**src/rtl/pipe_stage_elastic.sv**
```systemverilog
// ---------------------------------------------------------------------------
// pipe_stage_elastic
//
// Elastic replacement for a fixed inter-stage pipeline latch. A chain of
// NUM_STAGES skid-buffered stages carries a control field and a payload
// under a valid/ready handshake. Backpressure stalls the chain, flush kills
// every in-flight entry, and an invalid output slot always shows an all-zero
// control field so a bubble can never assert a write-enable downstream.
//
// Parameters
//   DATA_WIDTH  payload width
//   CTRL_WIDTH  control field width (gated to zero on invalid slots)
//   NUM_STAGES  chained elastic stages, legal range 1..4
//   CNT_WIDTH   derived width of occupancy
//
// Ports
//   clk        rising-edge clock
//   rst        synchronous active-high reset (wins over flush and handshakes)
//   flush      synchronous kill of all held entries
//   in_valid   upstream entry present
//   in_ready   block accepts an entry this cycle
//   in_ctrl    upstream control bits
//   in_data    upstream payload
//   out_valid  head entry presented downstream
//   out_ready  downstream accepts this cycle
//   out_ctrl   head control bits, zero when out_valid is low
//   out_data   head payload (not gated)
//   occupancy  number of valid entries held, 0..2*NUM_STAGES
// ---------------------------------------------------------------------------
module pipe_stage_elastic #(
  parameter  int DATA_WIDTH = 64,
  parameter  int CTRL_WIDTH = 2,
  parameter  int NUM_STAGES = 1,
  localparam int CNT_WIDTH  = $clog2(2*NUM_STAGES+1)
) (
  input  logic                  clk,
  input  logic                  rst,
  input  logic                  flush,
  input  logic                  in_valid,
  output logic                  in_ready,
  input  logic [CTRL_WIDTH-1:0] in_ctrl,
  input  logic [DATA_WIDTH-1:0] in_data,
  output logic                  out_valid,
  input  logic                  out_ready,
  output logic [CTRL_WIDTH-1:0] out_ctrl,
  output logic [DATA_WIDTH-1:0] out_data,
  output logic [CNT_WIDTH-1:0]  occupancy
);

  // Per-stage main and skid registers.
  logic [NUM_STAGES-1:0]                 r_m_valid;
  logic [NUM_STAGES-1:0][CTRL_WIDTH-1:0] r_m_ctrl;
  logic [NUM_STAGES-1:0][DATA_WIDTH-1:0] r_m_data;
  logic [NUM_STAGES-1:0]                 r_s_valid;
  logic [NUM_STAGES-1:0][CTRL_WIDTH-1:0] r_s_ctrl;
  logic [NUM_STAGES-1:0][DATA_WIDTH-1:0] r_s_data;
  logic [CNT_WIDTH-1:0]                  r_occ;

  // Per-stage view of the upstream link and the downstream ready.
  logic [NUM_STAGES-1:0]                 w_up_valid;
  logic [NUM_STAGES-1:0][CTRL_WIDTH-1:0] w_up_ctrl;
  logic [NUM_STAGES-1:0][DATA_WIDTH-1:0] w_up_data;
  logic [NUM_STAGES-1:0]                 w_dn_ready;
  logic [NUM_STAGES-1:0]                 w_push;
  logic [NUM_STAGES-1:0]                 w_pop;
  logic                                  w_in_fire;
  logic                                  w_out_fire;

  for (genvar gs = 0; gs < NUM_STAGES; gs++) begin : g_link
    if (gs == 0) begin : g_first
      assign w_up_valid[gs] = in_valid;
      assign w_up_ctrl[gs]  = in_ctrl;
      assign w_up_data[gs]  = in_data;
    end else begin : g_chain
      assign w_up_valid[gs] = r_m_valid[gs-1];
      assign w_up_ctrl[gs]  = r_m_ctrl[gs-1];
      assign w_up_data[gs]  = r_m_data[gs-1];
    end

    // A stage is ready whenever its skid is empty; this is a pure register
    // output, so ready never ripples combinationally back along the chain.
    if (gs == NUM_STAGES-1) begin : g_last
      assign w_dn_ready[gs] = out_ready;
    end else begin : g_inner
      assign w_dn_ready[gs] = ~r_s_valid[gs+1];
    end

    assign w_push[gs] = w_up_valid[gs] & ~r_s_valid[gs];
    assign w_pop[gs]  = r_m_valid[gs] & w_dn_ready[gs];
  end

  // Flush only gates the boundary handshakes; the last stage's pop is harmless
  // during flush because every valid bit clears at that edge anyway.
  assign in_ready   = ~r_s_valid[0] & ~flush;
  assign out_valid  = r_m_valid[NUM_STAGES-1] & ~flush;
  assign out_ctrl   = r_m_ctrl[NUM_STAGES-1] & {CTRL_WIDTH{out_valid}};
  assign out_data   = r_m_data[NUM_STAGES-1];
  assign occupancy  = r_occ;

  assign w_in_fire  = in_valid & in_ready;
  assign w_out_fire = out_valid & out_ready;

  always_ff @(posedge clk) begin
    if (rst) begin
      // NOTE: the payload registers are reset here because out_data is
      // ungated and must read zero after reset; a plain storage array with no
      // observable reset value would normally be left out of the reset branch.
      r_m_valid <= '0;
      r_m_ctrl  <= '0;
      r_m_data  <= '0;
      r_s_valid <= '0;
      r_s_ctrl  <= '0;
      r_s_data  <= '0;
      r_occ     <= '0;
    end else if (flush) begin
      // Payload and ctrl hold their values; out_ctrl is masked by out_valid.
      r_m_valid <= '0;
      r_s_valid <= '0;
      r_occ     <= '0;
    end else begin
      for (int s = 0; s < NUM_STAGES; s++) begin
        if (!r_m_valid[s] || w_pop[s]) begin
          // Main is free this cycle: refill from skid first to keep FIFO order.
          // A push cannot coincide with a full skid since ready was low.
          if (r_s_valid[s]) begin
            r_m_valid[s] <= 1'b1;
            r_m_ctrl[s]  <= r_s_ctrl[s];
            r_m_data[s]  <= r_s_data[s];
            r_s_valid[s] <= 1'b0;
          end else if (w_push[s]) begin
            r_m_valid[s] <= 1'b1;
            r_m_ctrl[s]  <= w_up_ctrl[s];
            r_m_data[s]  <= w_up_data[s];
          end else begin
            r_m_valid[s] <= 1'b0;
          end
        end else if (w_push[s]) begin
          // Main is stalled: park the incoming entry in the (empty) skid.
          r_s_valid[s] <= 1'b1;
          r_s_ctrl[s]  <= w_up_ctrl[s];
          r_s_data[s]  <= w_up_data[s];
        end
      end
      // Internal stage-to-stage moves do not change the total count.
      r_occ <= r_occ + CNT_WIDTH'(w_in_fire) - CNT_WIDTH'(w_out_fire);
    end
  end

endmodule

```
**config.mk**
```make
export PLATFORM = ihp-sg13g2
export DESIGN_NAME = pipe_stage_elastic
export DESIGN_NICKNAME = d
export VERILOG_FILES = /design/src/rtl/pipe_stage_elastic.sv
export SDC_FILE = /design/constraint.sdc
export NUM_CORES = 1
export LEC_CHECK = 0
export BUFFER_PORTS_ARGS = -buffer_cell sg13g2_buf_2
export CORE_ASPECT_RATIO = 2
export CORE_MARGIN = 25
export CORE_UTILIZATION = 60
export CTS_BUF_LIST = sg13g2_buf_16
export CTS_CLUSTER_DIAMETER = 200
export DETAILED_ROUTE_END_ITERATION = 16
export PLACE_DENSITY = 0.88
export REMOVE_ABC_BUFFERS = 1
export SLEW_MARGIN = 20
export SYNTH_ARGS = -nofsm -noshare
export SYNTH_HDL_FRONTEND = slang
export SYNTH_SLANG_ARGS = --single-unit
```
**constraint.sdc**
```tcl
create_clock -name clk -period 2.7 [get_ports clk]
set_input_delay 0.27 -clock clk [delete_from_list [all_inputs] [get_ports clk]]
set_output_delay 0.27 -clock clk [all_outputs]
set_load 0.01 [all_outputs]
```
==> flow_summary.ini, run 1 <==
[detailed_routing]
drt_iter0_markers = 356
postRouteAntennaNets = 0
routed_via_density = 5.38
drt_pass1_iterations = 5
finalWirelength_um = 26100
vias = 5535
drc_errors = 0
wl_per_cell_um = 25.4

[setup_path]
crit_family = buffers and inverters
worstPathRequired_ps = 2830
cp-end-kind = flop
critPathKind = reg -> reg
critPathSlowestCell = nor3_2
worstPathCellList = buf_1, nor2_2, nor3_2, buf_1, buf_1, buf_1, nor2_1, nor3_1
start_kind = flop
cp_slowest_stage_delay_ps = 220
crit_top_cell = buf_1
cp_num_buf_inv = 4
crit_fanout = 8
worstPathArrival_ps = 1860

[clocking]
cts.sinks = 136
h-tree-depth = 5
clock_path_buffers = 3
cts_made_buffers = 49
clk_latency_ps = 280
cts_hold_buf = 0
ctsResizeCount = 0
cts_setup_buffers = 0
path_clk_slew_ps = 20
cts_tree = built
cts_root_buf = buf_16

[status]
outcome = finished, violations left
violations = fanout limit

[die]
core_um2 = 20300
tapCellCount = 0
fp.dieW_um = 152
ios = 141
fp.dieArea_um2 = 38500
die_y_um = 254
rows = 53
start_util = 0.614

[timing]
timing.final.crit_share = 0.643
fin_skew_ps = 5.70
worst_slew_pin_slew_ps = 300
drv_slew = 0
clock.fmax_mhz = 576
finalHoldViolations = 0
drv_fanout = 1
finalSetupViolCount = 0
tns_ps = 0
post-route-min-period_ps = 1740
rsz0062_at_grt = false
slew_headroom = 0.880

[grt]
grt-ovfl-total = 0
antenna_found_initial = 0
grt_usage = 0.0926
grt_pass1_wl_um = 40400
grt_max_degree = 17
grt_pass1_vias = 5588

[finish]
fillers = 714
antenna-diode-count = 0
layout-drive-gt1-share = 0.236
layout.nets = 1093
syn_to_final_growth_pct = 33.4
multiInputGateArea_um2 = 4910
finalInstanceArea_um2 = 16600
final-seq-area_um2 = 6660
final_util = 0.819

[synth]
synthSimpleGateAreaFrac = 0.244
synthCells = 680
synth_comb_area_leader = simple AND/OR/NAND/NOR gates
ys_top_cells_by_area = dfrbpq_1, mux2_1, nor2_1
ys.flop_type = dfrbpq_1
ys_seq_area_frac = 0.535
muxShareOfSynthArea = 0.0976
yosysTopAreaCell = dfrbpq_1
synth_cell_type_count = 25
synthXorXnorAreaFrac = 0.00350
synth_top_area_share = 0.535
syn_area_um2 = 12500
yosysMostFrequentCell = dfrbpq_1
synth_area_per_cell_um2 = 18.3
synth_warnings = 1
synth-compound-area-share = 0.0488
synth_commonest_cells = dfrbpq_1, nor2_1, nand2_1
ys_seq_elements = 136

[power]
p_switching_uw = 1090
p_int_uw = 5590
clkPwrFrac = 0.526
power.total_uw = 6680
power.leakage_uw = 0.373
switching_share = 0.163
worst_ir_drop_vdd_v = 0.00777
p_comb_frac = 0.048
p_seq_frac = 0.426
p_per_area_nw_per_um2 = 402

[placed_design]
place_area_um2 = 14300
hpwl_um = 19500
io_buffer_count = 140
place.gp.congestion = 0.531

[flow_run]
cap_violations = 0

[hold_path]
hp-class = in -> reg
[through the flow]
step,hold WS [ps],std cells,setup slack (ps)
4_1_cts,143,1028,995
2_1_floorplan,271,760,-90.8
3_5_place_dp,291,971,1080
6_report,166,1028,964
5_1_grt,149,1028,780
3_3_place_gp,285,971,1150
[cells by family (layout without fill, tap and decap cells)]
| group | Yosys count | count (layout) |
|---|---|---|
| AND/OR/NAND/NOR | 351 | 351 |
| flip-flops | 136 | 136 |
| AO/OA/AOI/OAI | 67 | 67 |
| multiplexers | 67 | 67 |
| buffers and inverters | 55 | 268 |
| XOR/XNOR | 3 | 3 |
| other | 1 | 136 |
[registers in the layout (all words and copies together) (netlist names)]
register,flops
r_s_ctrl,2
occupancy,2
r_s_valid,1
r_m_ctrl,2
r_m_valid,1
out_data,64
r_s_data,64
[path summary, 6_finish.rpt]
check             cells after the start  slack, ps            to         start
setup / recovery                      8        960  out_data[56]     r_s_valid
setup reg to reg                      8        960  out_data[56]     r_s_valid
hold / removal                        3        170  r_s_data[34]   in_data[34]
hold reg to reg                       2        290  r_s_data[18]  r_s_data[18]
[layer usage]
layer   up-vias  track usage  wire (um)
Metal1     2909            -          -
Metal2     2491        0.262      15300
Metal3      135        0.124      10100
Metal4        0      0.00116        753
Metal5        -            0          0
[power groups by stage]
stage | Sequential, uW | Combinational (uW) | Clock [uW]
2_1_floorplan | 2870 | 145 | 0
6_report | 2850 | 320 | 3510
3_3_place_gp | 2860 | 303 | 0
5_1_grt | 2850 | 355 | 3620
3_5_place_dp | 2870 | 310 | 0
4_1_cts | 2850 | 317 | 3520
[cell type report]
| cell class | instances | area share |
|---|---|---|
| clock inverter | 8 | 0.00262 |
| sequential | 136 | 0.401 |
| clock buffer | 49 | 0.134 |
| multi-input combinational | 488 | 0.295 |
| tie | 136 | 0.0594 |
| timing repair buffer | 211 | 0.108 |
[worst min-delay path: stages]
cell     delay, ps
buf_2           60
nand2_2         30
a21oi_1         50
[placed cells by master (no fill, tap or decap), types with 2 or more instances in the layout]
master	count
nor2b_2	2
mux2_1	67
nor2_2	2
a21oi_1	67
buf_2	143
nand3_1	2
nor3_2	41
dfrbpq_1	136
buf_1	68
nand2_1	127
tiehi	136
and3_1	2
buf_16	49
and2_1	3
nand2_2	6
inv_1	8
xor2_1	2
nor3_1	27
nor2_1	135
Power figures use the tool's default switching activity.
==> run 2: changes to the inputs <==
--- a/config.mk
+++ b/config.mk
@@ -8,11 +8,11 @@
 export BUFFER_PORTS_ARGS = -buffer_cell sg13g2_buf_2
 export CORE_ASPECT_RATIO = 2
 export CORE_MARGIN = 25
-export CORE_UTILIZATION = 60
+export CORE_UTILIZATION = 51
 export CTS_BUF_LIST = sg13g2_buf_16
 export CTS_CLUSTER_DIAMETER = 200
 export DETAILED_ROUTE_END_ITERATION = 16
-export PLACE_DENSITY = 0.88
+export PLACE_DENSITY = 0.8
 export REMOVE_ABC_BUFFERS = 1
 export SLEW_MARGIN = 20
 export SYNTH_ARGS = -nofsm -noshare
==> constraint.sdc (replaced) <==
create_clock -name clk -period 1.4 [get_ports clk]
set_input_delay 0.14 -clock clk [delete_from_list [all_inputs] [get_ports clk]]
set_output_delay 0.14 -clock clk [all_outputs]
set_load 0.01 [all_outputs]
==> run 2 against run 1 <==
The flow still finishes with violations (fanout limit). Non-clock buffer count is 16 higher. Worst hold slack got worse by 130 ps. First-iteration DRC count is 27% lower. Critical path depth decreased by 2. Combinational power rose by 96%. Clock-buffer cell count unchanged. Critical path type unchanged. Largest power group unchanged.
==> flow_summary.ini, run 2 (synthesis gave the netlist of run 1 again) <==
[setup_path]
r2r-end = r_s_data[22]
crit_fanout = 8
critPathKind = reg -> reg
regToRegSetupSlack_ps = 190
r2r-start = r_m_valid
start_kind = flop
worstPathArrival_ps = 1360
crit_top_cell = buf_1
cp_slowest_stage_delay_ps = 220
cp-end-kind = flop
worstPathRequired_ps = 1550
worstPathCellList = nor2b_2, and3_1, buf_1, buf_1, nand2_1, a21oi_1
critPathSlowestCell = buf_1
ff2ff_path_depth = 6

[finish]
layout_commonest_cell = buf_2
layout.nets = 1109
multiInputGateArea_um2 = 4910
final-seq-area_um2 = 6660
syn_to_final_growth_pct = 35.0
antenna-diode-count = 0
fillers = 1115
layout-drive-gt1-share = 0.249
finalInstanceArea_um2 = 16800
final_cell_mix = buf_2, dfrbpq_1, tiehi, nor2_1, nand2_1
final_util = 0.698

[clocking]
clk_latency_ps = 280
path_clk_slew_ps = 20
clock_path_buffers = 3
ctsResizeCount = 0
cts_made_buffers = 49
cts_tree = built
cts_setup_buffers = 0
cts.sinks = 136
cts_hold_buf = 0
cts_root_buf = buf_16
h-tree-depth = 5

[hold_path]
whs_endpoint = r_s_data[34]
hp-class = in -> reg
hold_start = in_data[34]
hold-path-cell-count = 3

[timing]
finalSetupViolCount = 0
rsz0062_at_grt = false
drv_fanout = 1
finalHoldViolations = 0
clock.fmax_mhz = 827
drv_slew = 0
slew_headroom = 0.893
worst_slew_pin_slew_ps = 268
timing.final.crit_share = 0.864
post-route-min-period_ps = 1210
fin_skew_ps = 6.26
holdWs_ps = 35.1

[grt]
grt-ovfl-total = 0
antenna_found_initial = 0
grt_pass1_wl_um = 39400
grt_usage = 0.0803
grt_max_degree = 17
grt_pass1_vias = 5715

[die]
start_util = 0.517
fp.dieW_um = 161
die_y_um = 271
tapCellCount = 0
fp.dieArea_um2 = 43500
core_um2 = 24100
ios = 141
rows = 58

[status]
violations = fanout limit
outcome = finished, violations left

[detailed_routing]
drt_iter0_markers = 261
drt_pass1_iterations = 4
drc_errors = 0
routed_via_density = 5.18
wl_per_cell_um = 24.6
postRouteAntennaNets = 0
vias = 5403
finalWirelength_um = 25700

[placed_design]
place_area_um2 = 14600
io_buffer_count = 140
hpwl_um = 19500
place.gp.congestion = 0.536

[power]
worst_ir_drop_vdd_v = 0.0220
power.leakage_uw = 0.579
p_per_area_nw_per_um2 = 768

[flow_run]
cap_violations = 0
[run 2: cell count changes in the layout (fill, tap and decap cells not counted)]
cell	change
buf_2	+13
buf_8	+4
buf_1	-1
[run 2: layer usage]
metal | wire, um | track usage
Metal3 | 10900 | 0.121
Metal2 | 14500 | 0.210
Metal4 | 256 | 0
Metal5 | 1 | 0
[run 2: final cells by class]
cell class                      count  share of cell area
Clock inverter                      8             0.00259
Multi-Input combinational cell    488               0.292
Sequential cell                   136               0.396
Timing Repair Buffer              227               0.119
Clock buffer                       49               0.132
Tie cell                          136              0.0587
[run 2: worst max-delay path by stage]
stage / startpoint / endpoint
after floorplan: r_s_valid / r_s_ctrl[0]
after global placement: r_s_valid / out_data[21]
after detailed placement: r_m_valid / r_s_data[22]
after CTS: r_m_valid / r_s_data[22]
after global routing: r_m_valid / r_s_data[22]
final: r_m_valid / r_s_data[22]
[run 2: metrics by stage]
stage | TNS (ps) | std cells | worst slack [ps] | power, uW
final | 0 | 1044 | 191 | 12900
after CTS | 0 | 1044 | 189 | 12900
after floorplan | -182110 | 760 | -1390 | 5820
after detailed placement | 0 | 987 | 210 | 6150
after global placement | 0 | 987 | 255 | 6130
after global routing | 0 | 1044 | 98.9 | 13200
[run 2: critical path, delay by kind of cell (launching register included)]
family	cells	cell delay [ps]
buffers and inverters	2	360
DFF	1	190
AOI/OAI and AO/OA	1	80
and+or+nand+nor	3	440
[run 2: report_power, final]
part           internal (uW)  total [uW]  switching [uW]
clock                   5080        6790            1720
sequential              5450        5490            46.6
combinational            278         628             350
total                  10800       12900            2110
==> run 3: changes to the inputs <==
--- a/config.mk
+++ b/config.mk
@@ -8,11 +8,11 @@
 export BUFFER_PORTS_ARGS = -buffer_cell sg13g2_buf_2
 export CORE_ASPECT_RATIO = 2
 export CORE_MARGIN = 25
-export CORE_UTILIZATION = 51
+export CORE_UTILIZATION = 60
 export CTS_BUF_LIST = sg13g2_buf_16
 export CTS_CLUSTER_DIAMETER = 200
 export DETAILED_ROUTE_END_ITERATION = 16
-export PLACE_DENSITY = 0.8
+export PLACE_DENSITY = 0.88
 export REMOVE_ABC_BUFFERS = 1
 export SLEW_MARGIN = 20
 export SYNTH_ARGS = -nofsm -noshare
==> constraint.sdc (replaced) <==
create_clock -name clk -period 1.5 [get_ports clk]
set_input_delay 0.15 -clock clk [delete_from_list [all_inputs] [get_ports clk]]
set_output_delay 0.15 -clock clk [all_outputs]
set_load 0.01 [all_outputs]
==> run 3 against run 2 <==
The flow still finishes with violations (fanout limit). Highest routed layer is now Metal4. Combinational power is 5.1% lower. Sequential power is 6.6% lower. Largest power group unchanged. Die area is 11% lower. Register-to-register slack hardly changed.
==> flow_summary.ini, run 3 (synthesis gave the netlist of run 1 again) <==
[setup_path]
crit_fanout = 8
r2r-start = r_s_valid
critPathSlowestCell = dfrbpq_1
crit_start = r_s_valid
start_kind = flop
cp_slowest_stage_delay_ps = 260
worstPathCellList = nor2_2, nor3_2, buf_1, buf_1, nor2_1, nor3_1
critPathKind = reg -> reg
cp_num_buf_inv = 2
cp-end-kind = flop
crit_top_cell = buf_1
worstPathArrival_ps = 1440
crit_family = simple AND/OR/NAND/NOR gates
worstPathRequired_ps = 1640

[die]
fp.dieArea_um2 = 38500
ios = 141
fp.dieW_um = 152
core_um2 = 20300
rows = 53
start_util = 0.614
tapCellCount = 0
die_y_um = 254

[grt]
grt_max_degree = 17
grt_pass1_vias = 5830
antenna_found_initial = 0
metal4_usage = 0.00372
grt-ovfl-total = 0
grt_pass1_wl_um = 42700
grt_usage = 0.0982
grt_busiest_layer = Metal2
use_metal3 = 0.135
grtUsagemetal2 = 0.270

[timing]
post-route-min-period_ps = 1300
drv_fanout = 1
slew_headroom = 0.883
timing.final.crit_share = 0.864
worst_slew_pin_slew_ps = 293
rsz0062_at_grt = false
clock.fmax_mhz = 771
finalSetupViolCount = 0
finalHoldViolations = 0
fin_skew_ps = 6.43
tns_ps = 0
drv_slew = 0

[hold_path]
hp-class = in -> reg
hold_start = in_data[17]

[power]
p_per_area_nw_per_um2 = 719
worst_ir_drop_vdd_v = 0.00984
power.leakage_uw = 0.353

[clocking]
path_clk_slew_ps = 20
h-tree-depth = 5
cts_hold_buf = 0
cts_root_buf = buf_16
clock_path_buffers = 3
ctsResizeCount = 0
cts.sinks = 136
clk_latency_ps = 290
cts_made_buffers = 49
cts_tree = built
cts_setup_buffers = 0

[finish]
final_cell_mix = buf_2, dfrbpq_1, tiehi, nor2_1, nand2_1
antenna-diode-count = 0
layout_commonest_cell = buf_2
layout.nets = 1111
layout-drive-gt1-share = 0.249
syn_to_final_growth_pct = 34.8
finalInstanceArea_um2 = 16800
fillers = 754
stdcell_count = 1046

[placed_design]
io_buffer_count = 140
hpwl_um = 19600
place.gp.congestion = 0.545
place_area_um2 = 14500
placed_cells = 989

[detailed_routing]
finalWirelength_um = 27800
drc_errors = 0
drt_iter0_markers = 378
postRouteAntennaNets = 0
wl_per_cell_um = 26.6
vias = 5788
drt_pass1_iterations = 4
routed_via_density = 5.53

[status]
violations = fanout limit
outcome = finished, violations left

[flow_run]
cap_violations = 0
-- run 3: cell types whose count changed in the layout (fill, tap and decap cells not counted) --
cell	previous run	this run
buf_8	4	0
buf_4	0	3
buf_1	67	69
buf_2	156	157
-- run 3: per-stage QoR --
stage	util	worst slack [ps]	hold WS, ps	total power, uW
finish	0.828	203	41.3	12100
global route	0.828	117	9.27	12300
CTS	0.828	207	16.9	12100
detailed placement	0.716	250	288	5730
global placement	0.716	290	286	5710
floorplan	-	-1290	203	5430
-- run 3: worst min-delay path: stages --
cell and delay (ps):
buf_2 60, nand2_1 30, a21oi_1 50
-- run 3: area by class of cell --
class                   count  area [um2]  area share
clock buffers              49        2220       0.132
clock inverters             8        43.5     0.00259
multi-input cells         488        4910       0.292
flip-flops and latches    136        6660       0.397
tie cells                 136         987      0.0588
repair buffers            229        1970       0.117
-- run 3: layer usage --
layer | wire length, um | up-vias
Metal5 | 0 | -
Metal4 | 1340 | 0
Metal3 | 11000 | 186
Metal2 | 15500 | 2654
Metal1 | - | 2948
-- run 3: final timing paths --
path / to / slack (ps) / depth (start not counted)
setup / recovery: out_data[56] / 200 / 6
hold / removal: r_s_data[17] / 40 / 3
setup reg to reg: out_data[56] / 200 / 6
hold reg to reg: r_s_data[18] / 290 / 2
-- run 3: report_power, final --
| group | switching, uW | internal (uW) |
|---|---|---|
| clock network | 1610 | 4740 |
| registers | 47.6 | 5080 |
| logic | 344 | 252 |
| total | 2000 | 10100 |
